### src/rtl/pmp_pkg.sv
// Shared constants and channel-packing helper for the pattern-matching front end.
package pmp_pkg;

    localparam int PMP_MAX_CH     = 32;
    localparam int PMP_STATUS_W   = 32;
    localparam int PMP_DATA_W     = 64;
    localparam int PMP_CTRL_W     = 16;
    localparam int PMP_FIFO_DEPTH = 4;
    localparam int PMP_CNT_W      = 16;

    // Bit offset of channel c inside a flat vector of w-bit channel slices.
    function automatic int chan_off(input int c, input int w);
        return c * w;
    endfunction

endpackage

### src/rtl/pmp_frontend_if.sv
// Bus-side and engine-side signal bundle of the pattern-matching front end.
interface pmp_frontend_if
    import pmp_pkg::*;
#(
    parameter int NUM_CH = 4,
    parameter int DATA_W = PMP_DATA_W,
    parameter int CTRL_W = PMP_CTRL_W,
    parameter int CNT_W  = PMP_CNT_W,
    parameter int LVL_W  = $clog2(PMP_FIFO_DEPTH + 1)
);
    logic [NUM_CH*DATA_W-1:0] in_data;
    logic [NUM_CH*CTRL_W-1:0] in_control;
    logic [NUM_CH-1:0]        in_valid;
    logic [NUM_CH-1:0]        in_ready;
    logic [NUM_CH-1:0]        chan_enable;
    logic [NUM_CH*DATA_W-1:0] eng_data;
    logic [NUM_CH*CTRL_W-1:0] eng_control;
    logic [NUM_CH-1:0]        eng_valid;
    logic [NUM_CH-1:0]        eng_ready;
    logic [NUM_CH-1:0]        eng_accepted;
    logic [PMP_STATUS_W-1:0]  match_status;
    logic [PMP_STATUS_W-1:0]  match_clear;
    logic [NUM_CH-1:0]        cnt_clear;
    logic [NUM_CH*CNT_W-1:0]  match_count;
    logic [NUM_CH*LVL_W-1:0]  fifo_level;

    modport master (
        output in_data, in_control, in_valid, chan_enable, eng_ready, eng_accepted,
               match_clear, cnt_clear,
        input  in_ready, eng_data, eng_control, eng_valid, match_status, match_count,
               fifo_level
    );

    modport slave (
        input  in_data, in_control, in_valid, chan_enable, eng_ready, eng_accepted,
               match_clear, cnt_clear,
        output in_ready, eng_data, eng_control, eng_valid, match_status, match_count,
               fifo_level
    );
endinterface

### src/rtl/pmp_chan_fifo.sv
// One channel: input FIFO feeding a registered engine-side output stage, with flush on disable.
module pmp_chan_fifo
    import pmp_pkg::*;
#(
    parameter int W     = PMP_DATA_W + PMP_CTRL_W,
    parameter int DEPTH = PMP_FIFO_DEPTH,
    parameter int LVL_W = $clog2(DEPTH + 1)
) (
    input  logic             clk,
    input  logic             reset,
    input  logic             enable,
    input  logic [W-1:0]     push_data,
    input  logic             push_valid,
    output logic             push_ready,
    output logic [W-1:0]     out_data,
    output logic             out_valid,
    input  logic             out_ready,
    output logic [LVL_W-1:0] level
);
    localparam int AW = $clog2(DEPTH);

    logic [W-1:0]  mem [DEPTH];
    logic [AW-1:0] wr_ptr;
    logic [AW-1:0] rd_ptr;
    logic          full;
    logic          push;
    logic          pop;

    assign full       = (level == LVL_W'(DEPTH));
    assign push_ready = enable && !full;
    assign push       = push_valid && push_ready;
    // The head moves into the output stage whenever that stage is idle or being taken.
    assign pop        = enable && (level != '0) && (!out_valid || out_ready);

    always_ff @(posedge clk) begin
        if (push) begin
            mem[wr_ptr] <= push_data;
        end
    end

    always_ff @(posedge clk or posedge reset) begin
        if (reset) begin
            wr_ptr    <= '0;
            rd_ptr    <= '0;
            level     <= '0;
            out_valid <= 1'b0;
            out_data  <= '0;
        end else if (!enable) begin
            wr_ptr    <= '0;
            rd_ptr    <= '0;
            level     <= '0;
            out_valid <= 1'b0;
        end else begin
            if (push) begin
                wr_ptr <= wr_ptr + AW'(1);
            end
            if (pop) begin
                rd_ptr    <= rd_ptr + AW'(1);
                out_data  <= mem[rd_ptr];
                out_valid <= 1'b1;
            end else if (out_ready) begin
                out_valid <= 1'b0;
            end
            level <= level + LVL_W'(push) - LVL_W'(pop);
        end
    end
endmodule

### src/rtl/pmp_frontend.sv
// Buffered multi-channel front end: per-channel FIFOs plus sticky match status and counters.
module pmp_frontend
    import pmp_pkg::*;
#(
    parameter int NUM_CH     = 4,
    parameter int DATA_W     = PMP_DATA_W,
    parameter int CTRL_W     = PMP_CTRL_W,
    parameter int FIFO_DEPTH = PMP_FIFO_DEPTH,
    parameter int CNT_W      = PMP_CNT_W,
    parameter int LVL_W      = $clog2(FIFO_DEPTH + 1)
) (
    input logic           clk,
    input logic           reset,
    pmp_frontend_if.slave bus
);
    localparam int PW = DATA_W + CTRL_W;
    localparam logic [PMP_STATUS_W-1:0] CH_MASK = PMP_STATUS_W'((64'd1 << NUM_CH) - 64'd1);
    localparam logic [CNT_W-1:0] CNT_MAX = '1;

    logic [NUM_CH-1:0]       acc_q;
    logic [NUM_CH-1:0]       rise_q;
    logic [PMP_STATUS_W-1:0] status_q;
    logic [PMP_STATUS_W-1:0] rise_ext;
    logic [CNT_W-1:0]        cnt_q [NUM_CH];

    for (genvar c = 0; c < NUM_CH; c++) begin : g_ch
        logic [PW-1:0] out_payload;

        pmp_chan_fifo #(
            .W     (PW),
            .DEPTH (FIFO_DEPTH),
            .LVL_W (LVL_W)
        ) u_fifo (
            .clk        (clk),
            .reset      (reset),
            .enable     (bus.chan_enable[c]),
            .push_data  ({bus.in_control[chan_off(c, CTRL_W) +: CTRL_W],
                          bus.in_data[chan_off(c, DATA_W) +: DATA_W]}),
            .push_valid (bus.in_valid[c]),
            .push_ready (bus.in_ready[c]),
            .out_data   (out_payload),
            .out_valid  (bus.eng_valid[c]),
            .out_ready  (bus.eng_ready[c]),
            .level      (bus.fifo_level[chan_off(c, LVL_W) +: LVL_W])
        );

        assign bus.eng_data[chan_off(c, DATA_W) +: DATA_W]    = out_payload[DATA_W-1:0];
        assign bus.eng_control[chan_off(c, CTRL_W) +: CTRL_W] = out_payload[PW-1:DATA_W];
        assign bus.match_count[chan_off(c, CNT_W) +: CNT_W]   = cnt_q[c];
    end

    always_comb begin
        rise_ext             = '0;
        rise_ext[NUM_CH-1:0] = rise_q;
    end

    assign bus.match_status = status_q;

    // Rises are registered once before touching status/counters, so they land one edge later.
    always_ff @(posedge clk or posedge reset) begin
        if (reset) begin
            acc_q    <= '0;
            rise_q   <= '0;
            status_q <= '0;
            for (int c = 0; c < NUM_CH; c++) begin
                cnt_q[c] <= '0;
            end
        end else begin
            acc_q    <= bus.eng_accepted;
            rise_q   <= bus.eng_accepted & ~acc_q & bus.chan_enable;
            status_q <= ((status_q & ~bus.match_clear) | rise_ext) & CH_MASK;
            for (int c = 0; c < NUM_CH; c++) begin
                if (rise_q[c]) begin
                    if (bus.cnt_clear[c]) begin
                        cnt_q[c] <= CNT_W'(1);
                    end else if (cnt_q[c] != CNT_MAX) begin
                        cnt_q[c] <= cnt_q[c] + CNT_W'(1);
                    end
                end else if (bus.cnt_clear[c]) begin
                    cnt_q[c] <= '0;
                end
            end
        end
    end
endmodule

### src/flat_wrapper.sv
// flat-port wrapper written by rule: the top's interface ports become plain ports
module pmp_frontend_flat import pmp_pkg::*;
#(
    parameter int NUM_CH     = 4,
    parameter int DATA_W     = PMP_DATA_W,
    parameter int CTRL_W     = PMP_CTRL_W,
    parameter int FIFO_DEPTH = PMP_FIFO_DEPTH,
    parameter int CNT_W      = PMP_CNT_W,
    parameter int LVL_W      = $clog2(FIFO_DEPTH + 1)
)
  (clk, reset, bus_in_data, bus_in_control, bus_in_valid, bus_chan_enable, bus_eng_ready, bus_eng_accepted, bus_match_clear, bus_cnt_clear, bus_in_ready, bus_eng_data, bus_eng_control, bus_eng_valid, bus_match_status, bus_match_count, bus_fifo_level);
  pmp_frontend_if #(.NUM_CH(NUM_CH), .DATA_W(DATA_W), .CTRL_W(CTRL_W), .CNT_W(CNT_W), .LVL_W(LVL_W)) bus_i ();
  input logic clk;
  input logic reset;
  input wire logic [$bits(bus_i.in_data)-1:0] bus_in_data;
  input wire logic [$bits(bus_i.in_control)-1:0] bus_in_control;
  input wire logic [$bits(bus_i.in_valid)-1:0] bus_in_valid;
  input wire logic [$bits(bus_i.chan_enable)-1:0] bus_chan_enable;
  input wire logic [$bits(bus_i.eng_ready)-1:0] bus_eng_ready;
  input wire logic [$bits(bus_i.eng_accepted)-1:0] bus_eng_accepted;
  input wire logic [$bits(bus_i.match_clear)-1:0] bus_match_clear;
  input wire logic [$bits(bus_i.cnt_clear)-1:0] bus_cnt_clear;
  output wire logic [$bits(bus_i.in_ready)-1:0] bus_in_ready;
  output wire logic [$bits(bus_i.eng_data)-1:0] bus_eng_data;
  output wire logic [$bits(bus_i.eng_control)-1:0] bus_eng_control;
  output wire logic [$bits(bus_i.eng_valid)-1:0] bus_eng_valid;
  output wire logic [$bits(bus_i.match_status)-1:0] bus_match_status;
  output wire logic [$bits(bus_i.match_count)-1:0] bus_match_count;
  output wire logic [$bits(bus_i.fifo_level)-1:0] bus_fifo_level;
  assign bus_i.in_data = bus_in_data;
  assign bus_i.in_control = bus_in_control;
  assign bus_i.in_valid = bus_in_valid;
  assign bus_i.chan_enable = bus_chan_enable;
  assign bus_i.eng_ready = bus_eng_ready;
  assign bus_i.eng_accepted = bus_eng_accepted;
  assign bus_i.match_clear = bus_match_clear;
  assign bus_i.cnt_clear = bus_cnt_clear;
  assign bus_in_ready = bus_i.in_ready;
  assign bus_eng_data = bus_i.eng_data;
  assign bus_eng_control = bus_i.eng_control;
  assign bus_eng_valid = bus_i.eng_valid;
  assign bus_match_status = bus_i.match_status;
  assign bus_match_count = bus_i.match_count;
  assign bus_fifo_level = bus_i.fifo_level;
  pmp_frontend #(.NUM_CH(NUM_CH), .DATA_W(DATA_W), .CTRL_W(CTRL_W), .FIFO_DEPTH(FIFO_DEPTH), .CNT_W(CNT_W), .LVL_W(LVL_W)) u_core (.clk(clk), .reset(reset), .bus(bus_i));
endmodule
### config.mk
export PLATFORM = asap7
export DESIGN_NAME = pmp_frontend_flat
export DESIGN_NICKNAME = d
export VERILOG_FILES = /design/src/rtl/pmp_pkg.sv /design/src/rtl/pmp_frontend_if.sv /design/src/rtl/pmp_chan_fifo.sv /design/src/rtl/pmp_frontend.sv /design/src/flat_wrapper.sv
export SDC_FILE = /design/constraint.sdc
export NUM_CORES = 2
export LEC_CHECK = 0
export ABC_AREA = 1
export BUFFER_PORTS_ARGS = -buffer_cell BUFx3_ASAP7_75t_R
export CORE_UTILIZATION = 51
export CORNER = WC
export CTS_BUF_LIST = BUFx2_ASAP7_75t_R BUFx4_ASAP7_75t_R BUFx8_ASAP7_75t_R
export DETAILED_ROUTE_END_ITERATION = 10
export PLACE_DENSITY = 0.7
export SLEW_MARGIN = 20
export SYNTH_ARGS = -nofsm -noshare
export SYNTH_HDL_FRONTEND = slang
export SYNTH_SLANG_ARGS = --single-unit
### constraint.sdc
# times in ps, capacitances in fF
create_clock -name clk -period 4950 [get_ports clk]
set_input_delay 495 -clock clk [delete_from_list [all_inputs] [get_ports clk]]
set_output_delay 495 -clock clk [all_outputs]
set_load 2 [all_outputs]
==> impl_metrics.prom <==
# TYPE chip_impl_metric gauge
chip_impl_info{name="clk_root_buffer_cell",value="BUFx8_ASAP7_75t_R"} 1
chip_impl_metric{name="worst_path_largest_cell_delay",unit="ps"} 39
chip_impl_metric{name="synthToLayoutAreaGrowth",unit="%"} 11.4
chip_impl_metric{name="h-tree-depth",unit=""} 4
chip_impl_metric{name="ctsHoldBuffers",unit=""} 0
chip_impl_metric{name="use_m4",unit=""} 0.0516
chip_impl_metric{name="place_congestion",unit=""} 0.572
chip_impl_metric{name="die-width",unit="um"} 47.6
chip_impl_metric{name="final.setup.tns",unit="ps"} 0
chip_impl_metric{name="total_of_endpoints_with_negative_setup_slack_in_the_final_report",unit=""} 0
chip_impl_info{name="regToRegEndpoint",value="u_core.g_ch[3].u_fifo.mem[0][33]"} 1
chip_impl_metric{name="period_needed",unit="ps"} 1140
chip_impl_metric{name="placement_cell_area",unit="um^2"} 1120
chip_impl_metric{name="irDropWorstVdd",unit="mV"} 0.422
chip_impl_info{name="crit_chain",value="BUFx3 > INVx4 > AOI21x1 > BUFx3"} 1
chip_impl_metric{name="synth_area_per_cell",unit="um^2"} 0.137
chip_impl_info{name="timing.hold.worst.class",value="flip-flop to flip-flop"} 1
chip_impl_info{name="timing.critical_path.to_type",value="output pin"} 1
chip_impl_metric{name="crit_path_max_fanout",unit=""} 7
chip_impl_metric{name="cts_inserted_buffers",unit=""} 202
chip_impl_info{name="hp-start",value="u_core.acc_q[3]"} 1
chip_impl_metric{name="design.final.nets",unit=""} 9062
chip_impl_metric{name="initial_utilization",unit=""} 0.513
chip_impl_metric{name="cts.clk_slew.worst_paths",unit="ps"} 22
chip_impl_metric{name="drv_slew",unit=""} 0
chip_impl_metric{name="routed_via_density",unit=""} 7.64
chip_impl_info{name="path_common_cell",value="BUFx3_ASAP7_75t_R"} 1
chip_impl_metric{name="yosys.cell_types.count",unit=""} 38
chip_impl_info{name="critPathLaunch",value="bus_chan_enable[3]"} 1
chip_impl_info{name="slowest_stage_cell_cp",value="BUFx3_ASAP7_75t_R"} 1
chip_impl_metric{name="full_die_area",unit="um^2"} 2270
chip_impl_metric{name="power-per-cell-area",unit="nW/um^2"} 1290
chip_impl_metric{name="ys_seq_elements",unit=""} 1708
chip_impl_metric{name="io-pin-count",unit=""} 810
chip_impl_metric{name="multi_input_logic_area",unit="um^2"} 456
chip_impl_metric{name="std_cell_rows",unit=""} 168
chip_impl_metric{name="final_cells",unit=""} 9282
chip_impl_metric{name="diodes",unit=""} 0
chip_impl_info{name="r2r_start",value="u_core.g_ch[3].u_fifo.level[1]"} 1
chip_impl_metric{name="die-height",unit="um"} 47.6
chip_impl_metric{name="synthesis.instances",unit=""} 7755
chip_impl_metric{name="ff_latch_area",unit="um^2"} 535
chip_impl_metric{name="relSlewSlack",unit=""} 0.134
chip_impl_info{name="status",value="finished, final reports clean"} 1
chip_impl_info{name="grt_busiest_layer",value="M2"} 1
chip_impl_metric{name="post-dp-hpwl",unit="um"} 14700
chip_impl_metric{name="totalWireLength",unit="um"} 23600
chip_impl_metric{name="router_iterations_before_antenna_repair",unit=""} 4
chip_impl_metric{name="avgRoutedWirePerCell",unit="um"} 2.54
chip_impl_metric{name="maxCapViolations",unit=""} 0
chip_impl_metric{name="tritoncts_num_sinks",unit=""} 1708
chip_impl_metric{name="clk_latency",unit="ps"} 170
chip_impl_metric{name="grt.m3_usage",unit=""} 0.234
chip_impl_metric{name="post-route-cell-area",unit="um^2"} 1180
chip_impl_metric{name="cts_buffer_depth",unit=""} 3
chip_impl_metric{name="synth_area",unit="um^2"} 1060
chip_impl_info{name="cts_tree",value="built"} 1
chip_impl_metric{name="placement.io_buffers",unit=""} 753
chip_impl_metric{name="timing_worst_slew_pin_value",unit="ps"} 277
chip_impl_metric{name="yosysWarningCount",unit=""} 1
chip_impl_metric{name="ant_nets",unit=""} 0
chip_impl_info{name="kind_of_critical_path",value="input pin to output pin"} 1
chip_impl_metric{name="grt_pass1_wl",unit="um"} 35700
chip_impl_metric{name="finalCritPeriodShare",unit=""} 0.230
chip_impl_metric{name="critical_path_required",unit="ps"} 4455
chip_impl_info{name="crit_end",value="bus_in_ready[3]"} 1
chip_impl_metric{name="r2r.worst_path.cells",unit=""} 10
chip_impl_metric{name="first_iter_violations",unit=""} 1543
chip_impl_metric{name="globalRoutem2Util",unit=""} 0.273
chip_impl_metric{name="filler_cell_count",unit=""} 10580
chip_impl_metric{name="core_region_area",unit="um^2"} 2070
chip_impl_metric{name="timing_hold_violations_final",unit=""} 0
chip_impl_metric{name="share_of_post_route_cells_with_drive_strength_above_1",unit=""} 0.195
chip_impl_metric{name="grt_overflow_total",unit=""} 0
chip_impl_metric{name="via_count",unit=""} 70939
chip_impl_metric{name="drt_drc_violations_left",unit=""} 0
chip_impl_metric{name="first_global_vias",unit=""} 65493
chip_impl_metric{name="max_freq",unit="MHz"} 877
chip_impl_info{name="critPathLaunchType",value="input pin"} 1
chip_impl_metric{name="r2r_setup_slack",unit="ps"} 4126
chip_impl_metric{name="postCtsSetupRepairBufs",unit=""} 0
chip_impl_metric{name="power.leakage",unit="nW"} 13300
chip_impl_metric{name="ys_seq_area_frac",unit=""} 0.504
chip_impl_metric{name="placed_cells_incl_taps",unit=""} 8867
chip_impl_metric{name="data_arrival_time_of_the_critical_path",unit="ps"} 645
chip_impl_metric{name="cts-resized-gates",unit=""} 0
chip_impl_metric{name="grt_max_degree",unit=""} 109
chip_impl_metric{name="globalRouteTotalUtil",unit=""} 0.122
chip_impl_info{name="rsz0062_at_grt",value="false"} 1
chip_impl_metric{name="fin_skew",unit="ps"} 14.8
==> how the worst min path moves through the flow <==
| stage | cells past startpoint | to |
|---|---|---|
| after floorplan | 1 | u_core.g_ch[1].u_fifo.out_data[78] |
| after global placement | 1 | u_core.g_ch[1].u_fifo.out_data[41] |
| after detailed placement | 1 | u_core.g_ch[3].u_fifo.out_data[35] |
| after CTS | 1 | u_core.rise_q[3] |
| after global routing | 1 | u_core.rise_q[3] |
| final | 1 | u_core.rise_q[3] |
==> final cells by class <==
type | count | share of cell area
well taps | 421 | 0.0104
repair buffers | 881 | 0.0720
tie cells | 456 | 0.0169
clock inverters | 36 | 0.00311
flip-flops and latches | 1708 | 0.453
inverters | 455 | 0.0174
clock buffers | 345 | 0.0420
multi-input cells | 4980 | 0.385
==> sequential cells by signal (all words and copies together) (netlist names) <==
register,flops
u_core.g_ch.u_fifo.mem,1280
u_core.g_ch.u_fifo.out_data,320
u_core.bus.match_count,64
u_core.g_ch.u_fifo.level,12
u_core.g_ch.u_fifo.rd_ptr,8
u_core.g_ch.u_fifo.wr_ptr,8
u_core.acc_q,4
u_core.bus.match_status,4
u_core.g_ch.u_fifo.out_valid,4
u_core.rise_q,4
==> cell families (layout without fill, tap and decap cells) <==
group / Yosys count / after routing / synth area share
AOI/OAI and AO/OA: 3252 / 3252 / 0.283
DFF: 1708 / 1708 / 0.504
and+or+nand+nor: 1695 / 1695 / 0.141
buffers and inverters: 1065 / 1717 / 0.0662
xor gates and xnor gates: 29 / 29 / 0.00438
adders and majority gates: 4 / 4 / 0.000769
other: 2 / 456 / 0.0000824
==> worst max-delay path, delay by kind of cell <==
kind	cells	cell delay [ps]
compound gates	1	36
buf+inv	3	104
==> synth_stat cells, drive strengths merged <==
cell type / count / share of area
AO22: 16 / 0.0020
NAND3: 7 / 0.0012
OAI22: 8 / 0.0011
OR3: 18 / 0.0015
FA: 4 / 0.00077
AND3: 23 / 0.0019
OR2: 4 / 0.00033
NAND2: 560 / 0.047
TIELO: 1 / 0.000041
AOI21: 11 / 0.0012
BUF: 610 / 0.047
TIEHI: 1 / 0.000041
AND2: 30 / 0.0026
INV: 455 / 0.019
DFFHQN: 1280 / 0.35
DFFASRHQN: 428 / 0.15
AO31: 1 / 0.00022
AO21: 2586 / 0.21
AND4: 3 / 0.00029
XNOR2: 3 / 0.00045
OA21: 342 / 0.033
NOR2: 1045 / 0.086
OAI21: 288 / 0.032
XOR2: 26 / 0.0039
NOR3: 5 / 0.00076
==> layer usage <==
metal	vias to the layer above	routed length, um
M1	27102	-
M2	38841	8540
M3	4179	10700
M4	807	3030
M5	10	1300
M6	0	1
M7	-	0
==> power breakdown <==
group          internal (W)  switching [W]
Sequential         0.000582      0.0000976
Clock              0.000146       0.000114
Combinational      0.000308       0.000260
==> through the flow <==
stage / util / worst slack [ps] / total power, W / hold WS (ps)
3_5_place_dp: 0.542 / 3742 / 0.00126 / 81.8
2_1_floorplan: - / 2356 / 0.00116 / 79.1
6_report: 0.572 / 3810 / 0.00152 / 78.8
5_1_grt: 0.572 / 3803 / 0.00157 / 79.3
3_3_place_gp: 0.541 / 3736 / 0.00125 / 81.9
4_1_cts: 0.568 / 3810 / 0.00152 / 76.9
==> cells in the final DEF (no fill, tap or decap), types with 13 or more instances in the layout <==
master / n
AND2x2_ASAP7_75t_R: 28
AND3x1_ASAP7_75t_R: 23
AO21x1_ASAP7_75t_R: 2557
AO21x2_ASAP7_75t_R: 29
AO22x1_ASAP7_75t_R: 16
BUFx16f_ASAP7_75t_R: 14
BUFx2_ASAP7_75t_R: 124
BUFx3_ASAP7_75t_R: 774
BUFx5_ASAP7_75t_R: 39
BUFx6f_ASAP7_75t_R: 13
BUFx8_ASAP7_75t_R: 240
DFFASRHQNx1_ASAP7_75t_R: 428
DFFHQNx1_ASAP7_75t_R: 1280
INVx1_ASAP7_75t_R: 436
INVx2_ASAP7_75t_R: 19
INVx3_ASAP7_75t_R: 13
INVx4_ASAP7_75t_R: 17
NAND2x1_ASAP7_75t_R: 551
NOR2x1_ASAP7_75t_R: 1042
OA21x2_ASAP7_75t_R: 342
OAI21x1_ASAP7_75t_R: 288
OR3x1_ASAP7_75t_R: 18
TIEHIx1_ASAP7_75t_R: 428
TIELOx1_ASAP7_75t_R: 28
XOR2x2_ASAP7_75t_R: 26
Power figures use the tool's default switching activity.
